File: config.mk
export PLATFORM = ihp-sg13g2
export DESIGN_NAME = req_ack_responder
export DESIGN_NICKNAME = d
export VERILOG_FILES = /design/src/rtl/req_ack_responder.sv
export SDC_FILE = /design/constraint.sdc
export NUM_CORES = 1
export LEC_CHECK = 0
export ABC_CLOCK_PERIOD_IN_PS = 1200
export BUFFER_PORTS_ARGS = -buffer_cell sg13g2_buf_2
export CELL_PAD_IN_SITES_DETAIL_PLACEMENT = 1
export CELL_PAD_IN_SITES_GLOBAL_PLACEMENT = 2
export CORE_MARGIN = 18
export CORE_UTILIZATION = 37
export CTS_CLUSTER_SIZE = 8
export DETAILED_ROUTE_END_ITERATION = 10
export GPL_TIMING_DRIVEN = 0
export PLACE_DENSITY = 0.79
export SETUP_SLACK_MARGIN = 0.05
export SKIP_LAST_GASP = 1
export SLEW_MARGIN = 20
export SYNTH_ARGS = -nofsm -noshare
export SYNTH_HDL_FRONTEND = slang
export SYNTH_SLANG_ARGS = --single-unit
File: constraint.sdc
create_clock -name clk -period 1.2 [get_ports clk]
set_input_delay 0.12 -clock clk [delete_from_list [all_inputs] [get_ports clk]]
set_output_delay 0.12 -clock clk [all_outputs]
set_load 0.005 [all_outputs]
File: src/rtl/req_ack_responder.sv
// -----------------------------------------------------------------------------
// req_ack_responder
//
// Four-phase req/ack handshake responder. An initiator raises req together
// with a data byte. The request is accepted from IDLE, and ACK_DELAY cycles
// later the block answers with a one-cycle ack pulse carrying
// rsp_data = req_data + 1 (mod 256). The initiator then drops req to finish
// the handshake. If req is withdrawn before the ack, the transaction is
// dropped and a one-cycle abort pulse is raised instead. Completed
// transactions are counted in done_cnt, which wraps at 2^CNT_W.
//
// Every output is a flop. There is no combinational path from any input to
// any output, so downstream checkers can sample the outputs at posedge clk
// without races.
//
// Parameters:
//   ACK_DELAY  cycles from request acceptance to ack assertion (1..15)
//   CNT_W      width of the completed-transaction counter
//
// Ports:
//   clk       in   system clock, all logic on posedge
//   rst       in   synchronous active-high reset, highest priority
//   req       in   request level, held high until ack (four-phase)
//   req_data  in   request payload, sampled only at the accept edge
//   ack       out  one-cycle acknowledge pulse
//   busy      out  high whenever a transaction is in progress (state != IDLE)
//   rsp_data  out  response byte, valid while ack=1, holds otherwise
//   abort     out  one-cycle pulse when req drops before ack
//   done_cnt  out  completed-transaction count
//
// Optional build macro:
//   REQ_ACK_SVA_EN  when defined, compiles embedded concurrent assertions
//                   on the handshake. Ports and behaviour are unchanged.
// -----------------------------------------------------------------------------
module req_ack_responder #(
   parameter int unsigned ACK_DELAY = 3,
   parameter int unsigned CNT_W     = 8
) (
   input  logic             clk,
   input  logic             rst,
   input  logic             req,
   input  logic [7:0]       req_data,
   output logic             ack,
   output logic             busy,
   output logic [7:0]       rsp_data,
   output logic             abort,
   output logic [CNT_W-1:0] done_cnt
);

   // The WAIT state runs for ACK_DELAY edges: ACK_DELAY-1 decrements, then
   // the edge that sees zero moves to ACK. Four bits cover the legal range.
   localparam logic [3:0] DELAY_LOAD = 4'(ACK_DELAY - 1);

   typedef enum logic [1:0] {
      ST_IDLE    = 2'd0,
      ST_WAIT    = 2'd1,
      ST_ACK     = 2'd2,
      ST_RELEASE = 2'd3
   } state_t;

   state_t     state;
   logic [3:0] delay_cnt;
   logic [7:0] captured;

   // Single registered FSM. ack, abort and busy are computed together with
   // the next state, so each of them is a plain flop output.
   always_ff @(posedge clk) begin
      if (rst) begin
         // NOTE: every register, including the captured payload, is cleared
         // on reset so a reset mid-transaction cannot leak stale data into
         // a later response.
         state     <= ST_IDLE;
         delay_cnt <= '0;
         captured  <= '0;
         ack       <= 1'b0;
         busy      <= 1'b0;
         abort     <= 1'b0;
         rsp_data  <= '0;
         done_cnt  <= '0;
      end else begin
         // NOTE: state is updated with non-blocking assignments only, so
         // every branch below reads the values from before this edge.
         // ack and abort are pulses; they default low and only the entering
         // transition raises them for a single cycle.
         ack   <= 1'b0;
         abort <= 1'b0;

         unique case (state)
            ST_IDLE: begin
               if (req) begin
                  captured  <= req_data;
                  delay_cnt <= DELAY_LOAD;
                  busy      <= 1'b1;
                  state     <= ST_WAIT;
               end
            end

            ST_WAIT: begin
               // Withdrawal takes priority over the delay expiring: a req
               // seen low on the edge that would have acked is still an abort.
               if (!req) begin
                  abort <= 1'b1;
                  busy  <= 1'b0;
                  state <= ST_IDLE;
               end else if (delay_cnt == 4'd0) begin
                  ack      <= 1'b1;
                  rsp_data <= captured + 8'd1;
                  state    <= ST_ACK;
               end else begin
                  delay_cnt <= delay_cnt - 4'd1;
               end
            end

            ST_ACK: begin
               // The transaction is complete once ack has been presented,
               // whether or not req is still high at this edge.
               done_cnt <= done_cnt + CNT_W'(1);
               if (req) begin
                  state <= ST_RELEASE;
               end else begin
                  busy  <= 1'b0;
                  state <= ST_IDLE;
               end
            end

            ST_RELEASE: begin
               // Wait for the initiator to close the four-phase cycle. The
               // low req must pass through IDLE before a new accept.
               if (!req) begin
                  busy  <= 1'b0;
                  state <= ST_IDLE;
               end
            end

            default: begin
               busy  <= 1'b0;
               state <= ST_IDLE;
            end
         endcase
      end
   end

`ifdef REQ_ACK_SVA_EN
   // Embedded handshake checks. Sampled values at posedge clk: a flop set at
   // edge e is first seen by a property at edge e+1.

   a_ack_single_cycle: assert property (
      @(posedge clk) disable iff (rst) ack |=> !ack
   ) else $error("ack held for more than one cycle");

   a_ack_implies_busy: assert property (
      @(posedge clk) disable iff (rst) ack |-> busy
   ) else $error("ack asserted while not busy");

   a_ack_abort_exclusive: assert property (
      @(posedge clk) disable iff (rst) !(ack && abort)
   ) else $error("ack and abort high together");

   // Accept at edge t: ack set at edge t+ACK_DELAY is seen ACK_DELAY+1
   // sample points later. An abort can be set at edges t+1 .. t+ACK_DELAY.
   a_accept_outcome: assert property (
      @(posedge clk) disable iff (rst)
      (state == ST_IDLE && req) |->
         (##(ACK_DELAY + 1) ack) or (##[2:ACK_DELAY + 1] abort)
   ) else $error("accepted request got neither a timely ack nor an abort");

   // The clear from a reset edge is excluded; only functional updates count.
   a_cnt_after_ack: assert property (
      @(posedge clk) disable iff (rst)
      (!$past(rst) && !$stable(done_cnt)) |-> $past(ack)
   ) else $error("done_cnt changed outside the cycle after ack");
`else
   // Assertions not compiled in this build.
`endif

endmodule

==> flow_metrics.tcl, run 1 <==
set metrics [dict create \
    outcome "finished, final reports clean" \
    track_usage_pct 5.43 \
    path_max_fanout 8 \
    start_kind "register" \
    fp.dieH_um 124 \
    drcViolationCount 0 \
    synth-warning-count 1 \
    clock_path_buffers 2 \
    worst_hold_path_type "in -> reg" \
    max_cap_viol_count 0 \
    worst_ep_arrival_time_ns 1.18 \
    avgViaCountPerCell 5.24 \
    r2r_end "rsp_data[4]$_SDFFE_PP0P_" \
    layout_commonest_cell "tiehi" \
    grt_pass1_vias 1380 \
    crit_type "reg -> reg" \
    fin_skew_ns 0.00560 \
    rr_worst_depth 7 \
    fin_crit_sh_pct 89.8 \
    setup_viol 0 \
    start_util_pct 37.7 \
    fin_crit_ns 1.08 \
    gp_congestion 0.481 \
    n_antenna_cell 0 \
    io_buffers 28 \
    overflow 0 \
    postSynthCellCount 161 \
    placementRows 23 \
    vias 1285 \
    leakagePower_nw 241 \
    ys_top_cells_by_area "dfrbpq_1 56%, nand2_1 6.1%, nor2_1 5.6%" \
    insertion_delay_ns 0.22 \
    grt_max_degree 9 \
    synth.avg_cell_area_um2 17.9 \
    drtPass1Iterations 4 \
    routedWlPerCell_um 23.1 \
    antenna_found_initial 0 \
    finish.utilization_pct 47.2 \
    hold_buffers 0 \
    die_w_um 124 \
    hold_path.startpoint "req_data[5]" \
    ys_seq_area_share_pct 56.2 \
    grt_pass1_wl_mm 9.15 \
    required_ns 1.30 \
    drv_slew 0 \
    clock_sinks 33 \
    grt_setup_unrepaired "true" \
    tightestPinTransition_ns 0.224 \
    dp_hpwl_mm 4.38 \
    holdPathStages 3 \
    reg2reg_from "delay_cnt[0]$_SDFFE_PP0P_" \
    pre_cts_ws_ns -0.151 \
    coreArea_um2 7640 \
    drv_fanout 0 \
    io_pins 30 \
    final_net_count 251 \
    p_per_area_nw_per_um2 630 \
    fin_ws_ns 0.123 \
    taps 0 \
    dpl.cell_count 226 \
    rrSetupSlack_ns 0.12 \
    yosysTopAreaCell "dfrbpq_1" \
    fill_cells 548 \
    first_iter_violations 79 \
    ys_types 29 \
    mostFrequentLayoutCells "33 x tiehi, 32 x dfrbpq_1, 30 x buf_2" \
    cts_tree "built" \
    max_freq_mhz 928 \
    synth_top_area_share_pct 56.2 \
    min_to "captured[5]$_SDFFE_PP0P_" \
    root_buffer "buf_4" \
    finalHoldViolCount 0 \
    irDropWorstVdd_uv 6680 \
    die_area_um2 15400 \
    cts_buffers 9 \
    crit_path_max_incr_delay_ns 0.23 \
    path_clk_slew_ns 0.04 \
    cp_slowest_cell "dfrbpq_1" \
    route.antenna.remaining_nets 0 \
    syn2layout_area_growth_pct 25.4 \
    ys_seq_elements 33 \
    wl_mm 5.65 \
    maxSlewHeadroom_pct 91.1 \
    htreeDepth 3 \
    endpoint_kind "register" \
    drive_gt1_share_pct 22.9 \
    synth_area_um2 2880 \
    crit_chain "or2_2, nor4_2, buf_2, buf_8, buf_4, o21ai_1, a21oi_2" \
    final_cells 245 \
]
==> critical path: cells and delay by family, from the launching register on <==
family / cells / cell delay (ns)
buffers and inverters: 3 / 0.32
and+or+nand+nor: 2 / 0.27
DFF: 1 / 0.23
AOI/OAI and AO/OA: 2 / 0.14
==> cell families (layout without fill, tap and decap cells) <==
kind of cell | after synthesis | after routing | synth area share (%)
buffers and inverters | 8 | 60 | 2.97
flip-flops | 33 | 33 | 56.2
XOR/XNOR | 14 | 14 | 7.07
AO/OA/AOI/OAI | 31 | 31 | 10.7
other | 1 | 33 | 0.252
AND/OR/NAND/NOR | 74 | 74 | 22.8
==> registers in the layout, indices dropped and copies added, names as in the netlist <==
register and flops:
captured 8, done_cnt 8, rsp_data 8, delay_cnt 4, state 2, abort 1, ack 1, busy 1
==> metrics by stage <==
step	cell area (µm²)	power, W	TNS [ns]	hold WS [ns]
after floorplan	3110	0.00165	0	0.214
after global placement	3360	0.00170	0	0.291
after detailed placement	3400	0.00171	-0.767	0.294
after CTS	3590	0.00229	0	0.0575
after global routing	3610	0.00236	0	0.0478
final	3610	0.00227	0	0.0646
==> worst max-delay path by stage <==
| stage | startpoint | endpoint | cells past startpoint |
|---|---|---|---|
| 2_1_floorplan | delay_cnt[0]$_SDFFE_PP0P_ | rsp_data[3]$_SDFFE_PP0P_ | 5 |
| 3_3_place_gp | state[1]$_SDFFE_PP0P_ | rsp_data[6]$_SDFFE_PP0P_ | 5 |
| 3_5_place_dp | state[1]$_SDFFE_PP0P_ | rsp_data[1]$_SDFFE_PP0P_ | 6 |
| 4_1_cts | state[1]$_SDFFE_PP0P_ | rsp_data[1]$_SDFFE_PP0P_ | 7 |
| 5_1_grt | state[0]$_SDFFE_PP0P_ | captured[4]$_SDFFE_PP0P_ | 7 |
| 6_report | delay_cnt[0]$_SDFFE_PP0P_ | rsp_data[4]$_SDFFE_PP0P_ | 7 |
==> routing by layer <==
metal | wire [µm] | GRT usage (%) | vias up
Metal1 | - | - | 699
Metal3 | 2410 | 8.19 | 8
Metal4 | 28 | 0 | 0
Metal5 | 0 | 0 | -
Metal2 | 3220 | 14.3 | 578
==> report_power, final <==
part           switching (W)  internal [W]
Sequential         0.0000222       0.00153
Clock               0.000278      0.000292
Combinational      0.0000838     0.0000591
Total               0.000384       0.00189
==> cell usage after synthesis <==
| cell | number |
|---|---|
| a21oi_2 | 3 |
| nor4_2 | 2 |
| nand3b_1 | 1 |
| nor2_2 | 1 |
| nor2_1 | 22 |
| a21oi_1 | 16 |
| a21o_1 | 2 |
| nand2_1 | 24 |
| nand4_1 | 3 |
| xor2_1 | 6 |
| nor3_1 | 4 |
| and2_1 | 2 |
| buf_4 | 2 |
| buf_1 | 2 |
| and4_1 | 1 |
| inv_1 | 2 |
| a22oi_1 | 1 |
| nor2b_1 | 3 |
| buf_8 | 1 |
| dfrbpq_1 | 33 |
| or2_2 | 1 |
| nor3_2 | 3 |
| xnor2_1 | 8 |
| tiehi | 1 |
| nand3_1 | 3 |
| o21ai_1 | 9 |
| inv_2 | 1 |
| nor4_1 | 2 |
| nand2b_1 | 2 |
==> layout make-up <==
cell class                      count  area (µm²)  share of cell area (%)
Sequential cell                    33        1620                    44.9
Inverter                            3        18.1                   0.503
Clock buffer                        9         131                    3.62
Tie cell                           33         240                    6.64
Timing Repair Buffer               36         323                    8.96
Multi-Input combinational cell    119        1170                    32.5
Buffer                              5        67.1                    1.86
Clock inverter                      7        38.1                    1.06
==> timing repair <==
action                                  CTS  global route
setup buffers                             3             0
pin swaps                                 1             0
endpoints found under the setup margin    6            13
gates resized for setup                   1             4
gates cloned                              0             0
Power figures use the tool's default switching activity.
==> inputs of run 2 (changes only) <==
Settings changed: CELL_PAD_IN_SITES_DETAIL_PLACEMENT 1 to unset, CELL_PAD_IN_SITES_GLOBAL_PLACEMENT 2 to unset, CORE_UTILIZATION 37 to 55, PLACE_DENSITY 0.79 to 0.8.
==> flow_metrics.tcl, run 2 (synthesized netlist as in run 1, its figures left out) <==
set metrics [dict create \
    layout_commonest_cell "tiehi" \
    placementRows 18 \
    fin_hold_ws_ns 0.0640 \
    antenna_found_initial 0 \
    worst_hold_path_type "in -> reg" \
    crit_type "reg -> reg" \
    leakagePower_nw 96.6 \
    root_buffer "buf_4" \
    io_buffers 28 \
    dpl_cell_area_um2 3400 \
    final_net_count 251 \
    avgViaCountPerCell 5.23 \
    r2r_end "rsp_data[3]$_SDFFE_PP0P_" \
    drtPass1Iterations 4 \
    start_kind "register" \
    taps 0 \
    insertion_delay_ns 0.22 \
    fin_skew_ns 0.00317 \
    die_w_um 108 \
    fill_cells 241 \
    fp.dieH_um 108 \
    mostFrequentLayoutCells "33 x tiehi, 32 x dfrbpq_1, 29 x buf_2" \
    power_w 0.00226 \
    fin_crit_sh_pct 90.0 \
    track_usage_pct 6.35 \
    final_cells 245 \
    finalInstanceArea_um2 3600 \
    coreArea_um2 4900 \
    largestRegisters "captured (8), done_cnt (8), rsp_data (8)" \
    max_freq_mhz 926 \
    rrSetupSlack_ns 0.12 \
    reg2reg_from "delay_cnt[0]$_SDFFE_PP0P_" \
    start_util_pct 58.7 \
    route.antenna.remaining_nets 0 \
    dp_hpwl_mm 3.83 \
    drv_fanout 0 \
    grt_pass1_vias 1345 \
    clock_path_buffers 2 \
    hold_path.startpoint "req_data[7]" \
    endpoint_kind "register" \
    first_iter_violations 49 \
    grt_pass1_wl_mm 8.22 \
    vias 1282 \
    clock_sinks 33 \
    max_cap_viol_count 0 \
    holdPathStages 3 \
    routedWlPerCell_um 20.3 \
    drv_slew 0 \
    die_area_um2 11700 \
    overflow 0 \
    hold_buffers 0 \
    pre_cts_ws_ns -0.0944 \
    setup_viol 0 \
    fin_ws_ns 0.120 \
    p_per_area_nw_per_um2 627 \
    drive_gt1_share_pct 22.0 \
    n_antenna_cell 0 \
    outcome "finished, final reports clean" \
    wl_mm 4.98 \
    path_clk_slew_ns 0.04 \
    required_ns 1.30 \
    syn2layout_area_growth_pct 25.2 \
    min_to "captured[7]$_SDFFE_PP0P_" \
    irDropWorstVdd_uv 6750 \
    finalHoldViolCount 0 \
    htreeDepth 3 \
    dpl.cell_count 226 \
    drcViolationCount 0 \
    cts_tree "built" \
    maxSlewHeadroom_pct 90.3 \
    io_pins 30 \
    cts_buffers 9 \
    gp_congestion 0.508 \
    path_max_fanout 8 \
    rr_worst_depth 6 \
    grt_setup_unrepaired "true" \
    fin_crit_ns 1.08 \
    worst_ep_arrival_time_ns 1.18 \
    grt_max_degree 9 \
    tightestPinTransition_ns 0.244 \
]
[run 2: metal layers]
layer / routed length (µm) / GRT usage, %
Metal2: 2710 / 15.7
Metal3: 2240 / 10.3
Metal4: 25 / 0
Metal5: 0 / 0
[run 2: what timing repair did]
item,in CTS,in global routing
pin swaps,1,1
setup buffers,2,1
resized for setup,1,3
setup endpoints to repair,6,11
[run 2: metrics by stage]
stage          TNS (ns)  util, %
3_5_place_dp     -0.345     69.4
2_1_floorplan         0        -
6_report              0     73.5
3_3_place_gp          0     68.6
5_1_grt               0     73.5
4_1_cts               0     73.1
[run 2: critical path, cell delays in order, from the launching register on]
cell and delay, ns:
dfrbpq_1 0.22, or2_2 0.18, nor4_2 0.18, buf_8 0.13, buf_4 0.11, o21ai_1 0.08
a21oi_2 0.06
[run 2: worst max path at each step]
stage | start | endpoint | slack (ns) | cells after the start
after floorplan | delay_cnt[0]$_SDFFE_PP0P_ | rsp_data[3]$_SDFFE_PP0P_ | 0.25 | 5
after global placement | state[1]$_SDFFE_PP0P_ | rsp_data[6]$_SDFFE_PP0P_ | 0.13 | 5
after detailed placement | state[1]$_SDFFE_PP0P_ | rsp_data[2]$_SDFFE_PP0P_ | -0.09 | 6
after CTS | state[1]$_SDFFE_PP0P_ | rsp_data[2]$_SDFFE_PP0P_ | 0.06 | 6
after global routing | state[0]$_SDFFE_PP0P_ | captured[2]$_SDFFE_PP0P_ | 0.05 | 7
final | delay_cnt[0]$_SDFFE_PP0P_ | rsp_data[3]$_SDFFE_PP0P_ | 0.12 | 6
[run 2: power by group]
part | switching (W) | internal [W]
registers | 0.0000204 | 0.00153
logic | 0.0000827 | 0.0000584
clock network | 0.000268 | 0.000292
[run 2: area by class of cell]
cell class | instances | area (µm²) | area share (%)
plain buffers | 5 | 67.1 | 1.86
clock buffers | 9 | 131 | 3.63
clock inverters | 7 | 38.1 | 1.06
inverters | 3 | 18.1 | 0.504
multi-input cells | 119 | 1170 | 32.4
flip-flops and latches | 33 | 1620 | 45.0
tie cells | 33 | 240 | 6.65
repair buffers | 36 | 321 | 8.92
==> inputs of run 3 (changes only) <==
Settings changed: ABC_CLOCK_PERIOD_IN_PS 1200 to 1100.
Clock period 1.2 ns to 1.1 ns, I/O delays scaled along.
==> flow_metrics.tcl, run 3 (synthesized netlist as in run 1, its figures left out) <==
set metrics [dict create \
    grt_pass1_wl_mm 8.45 \
    finalInstanceArea_um2 3770 \
    drive_gt1_share_pct 25.3 \
    rr_worst_depth 6 \
    clock_path_buffers 2 \
    drtPass1Iterations 4 \
    syn2layout_area_growth_pct 31.0 \
    worst_hold_path_type "in -> reg" \
    hold_path.startpoint "req_data[7]" \
    first_iter_violations 107 \
    n_antenna_cell 0 \
    avgViaCountPerCell 5.25 \
    fp.dieH_um 108 \
    antenna_found_initial 0 \
    largestRegisters "captured (8), done_cnt (8), rsp_data (8)" \
    dpl_cell_area_um2 3400 \
    metal4WireLength_um 53 \
    grt_max_degree 9 \
    cts_tree "built" \
    leakagePower_nw 89.3 \
    max_freq_mhz 966 \
    mostFrequentLayoutCells "33 x tiehi, 30 x dfrbpq_1, 30 x buf_2" \
    grt_pass1_vias 1373 \
    overflow 0 \
    wl_metal2_mm 2.95 \
    gp_congestion 0.508 \
    path_max_fanout 8 \
    timing.setup.tns_ns 0 \
    path_clk_slew_ns 0.04 \
    route.antenna.remaining_nets 0 \
    endpoint_kind "register" \
    layout_commonest_cell "tiehi" \
    io_pins 30 \
    min_to "captured[7]$_SDFFE_PP0P_" \
    fill_cells 226 \
    reg2reg_from "delay_cnt[0]$_SDFFE_PP0P_" \
    die_w_um 108 \
    io_buffers 28 \
    finalHoldViolCount 0 \
    vias 1348 \
    r2r_end "rsp_data[3]$_SDFFE_PP0P_" \
    final_net_count 263 \
    drv_slew 0 \
    grt_setup_unrepaired "true" \
    crit_type "reg -> reg" \
    drcViolationCount 0 \
    fin_skew_ns 0.00436 \
    wl_mm 5.34 \
    start_util_pct 58.7 \
    required_ns 1.20 \
    max_cap_viol_count 0 \
    routedWlPerCell_um 20.8 \
    fin_crit_sh_pct 94.1 \
    die_area_um2 11700 \
    taps 0 \
    htreeDepth 3 \
    clock_sinks 33 \
    start_kind "register" \
    rrSetupSlack_ns 0.06 \
    placementRows 18 \
    cts_buffers 9 \
    fin_crit_ns 1.04 \
    maxSlewHeadroom_pct 92.6 \
    coreArea_um2 4900 \
    irDropWorstVdd_uv 5120 \
    drv_fanout 0 \
    setup_viol 0 \
    root_buffer "buf_4" \
    dp_hpwl_mm 3.83 \
    holdPathStages 3 \
    track_usage_pct 6.53 \
    p_per_area_nw_per_um2 661 \
    outcome "finished, final reports clean" \
    worst_ep_arrival_time_ns 1.13 \
    metal3WireLength_mm 2.34 \
    insertion_delay_ns 0.22 \
    tightestPinTransition_ns 0.186 \
]
run 3: cell types whose count changed in the layout (fill, tap and decap cells not counted):
cell and change:
dfrbpq_2 +2, dfrbpq_1 -2, nand2b_1 -1, nor2_2 +2, nand2b_2 +1, nor3_2 +2
buf_1 +8, buf_8 +3, nor3_1 -2, buf_2 +1, nor2_1 -2
run 3: metal layers:
metal / share of wire [%] / vias to the layer above / track usage, %
Metal1: - / 723 / -
Metal2: 55 / 612 / 16.5
Metal4: 0.99 / 0 / 0
Metal3: 44 / 13 / 10.4
Metal5: 0 / - / 0
run 3: cell type report:
class                      count  area (µm²)  area share [%]
multi-input combinational    119        1190            31.7
inverter                       3        18.1           0.481
sequential                    33        1620            43.0
tie                           33         240            6.36
timing repair buffer          48         459            12.2
clock buffer                   9         131            3.47
clock inverter                 7        38.1            1.01
buffer                         5        67.1            1.78
run 3: power by group:
group	internal, W	switching [W]
Clock	0.000318	0.000294
Sequential	0.00168	0.0000221
Combinational	0.0000824	0.0000996
Total	0.00208	0.000416
run 3: worst max-delay path: stages, from the launching register on:
cell	delay, ns
dfrbpq_2	0.22
or2_2	0.18
nor4_2	0.19
buf_8	0.13
buf_8	0.08
o21ai_1	0.07
a21oi_2	0.06
run 3: per-stage QoR:
stage | util (%) | std cells | hold WS, ns | total power (W) | setup slack [ns]
floorplan | - | 193 | 0.204 | 0.00180 | 0.154
global placement | 68.6 | 221 | 0.281 | 0.00185 | 0.0312
detailed placement | 69.4 | 226 | 0.282 | 0.00186 | -0.194
CTS | 74.4 | 251 | 0.0433 | 0.00248 | 0.0560
global route | 76.9 | 257 | 0.0332 | 0.00258 | 0.0112
finish | 76.9 | 257 | 0.0548 | 0.00249 | 0.0645
run 3: worst max path at each step:
| stage | from | end | slack, ns | cells past startpoint |
|---|---|---|---|---|
| 2_1_floorplan | delay_cnt[0]$_SDFFE_PP0P_ | rsp_data[3]$_SDFFE_PP0P_ | 0.15 | 5 |
| 3_3_place_gp | state[1]$_SDFFE_PP0P_ | rsp_data[6]$_SDFFE_PP0P_ | 0.03 | 5 |
| 3_5_place_dp | state[1]$_SDFFE_PP0P_ | rsp_data[2]$_SDFFE_PP0P_ | -0.19 | 6 |
| 4_1_cts | delay_cnt[0]$_SDFFE_PP0P_ | rsp_data[2]$_SDFFE_PP0P_ | 0.06 | 6 |
| 5_1_grt | state[1]$_SDFFE_PP0P_ | rsp_data[3]$_SDFFE_PP0P_ | 0.01 | 7 |
| 6_report | delay_cnt[0]$_SDFFE_PP0P_ | rsp_data[3]$_SDFFE_PP0P_ | 0.06 | 6 |
run 3: repair_timing:
item	4_1_cts	5_1_grt
hold buffers	0	0
cloned	0	0
pin swaps	1	9
gates resized for setup	4	12
setup endpoints to repair	14	22
setup buffers	9	8
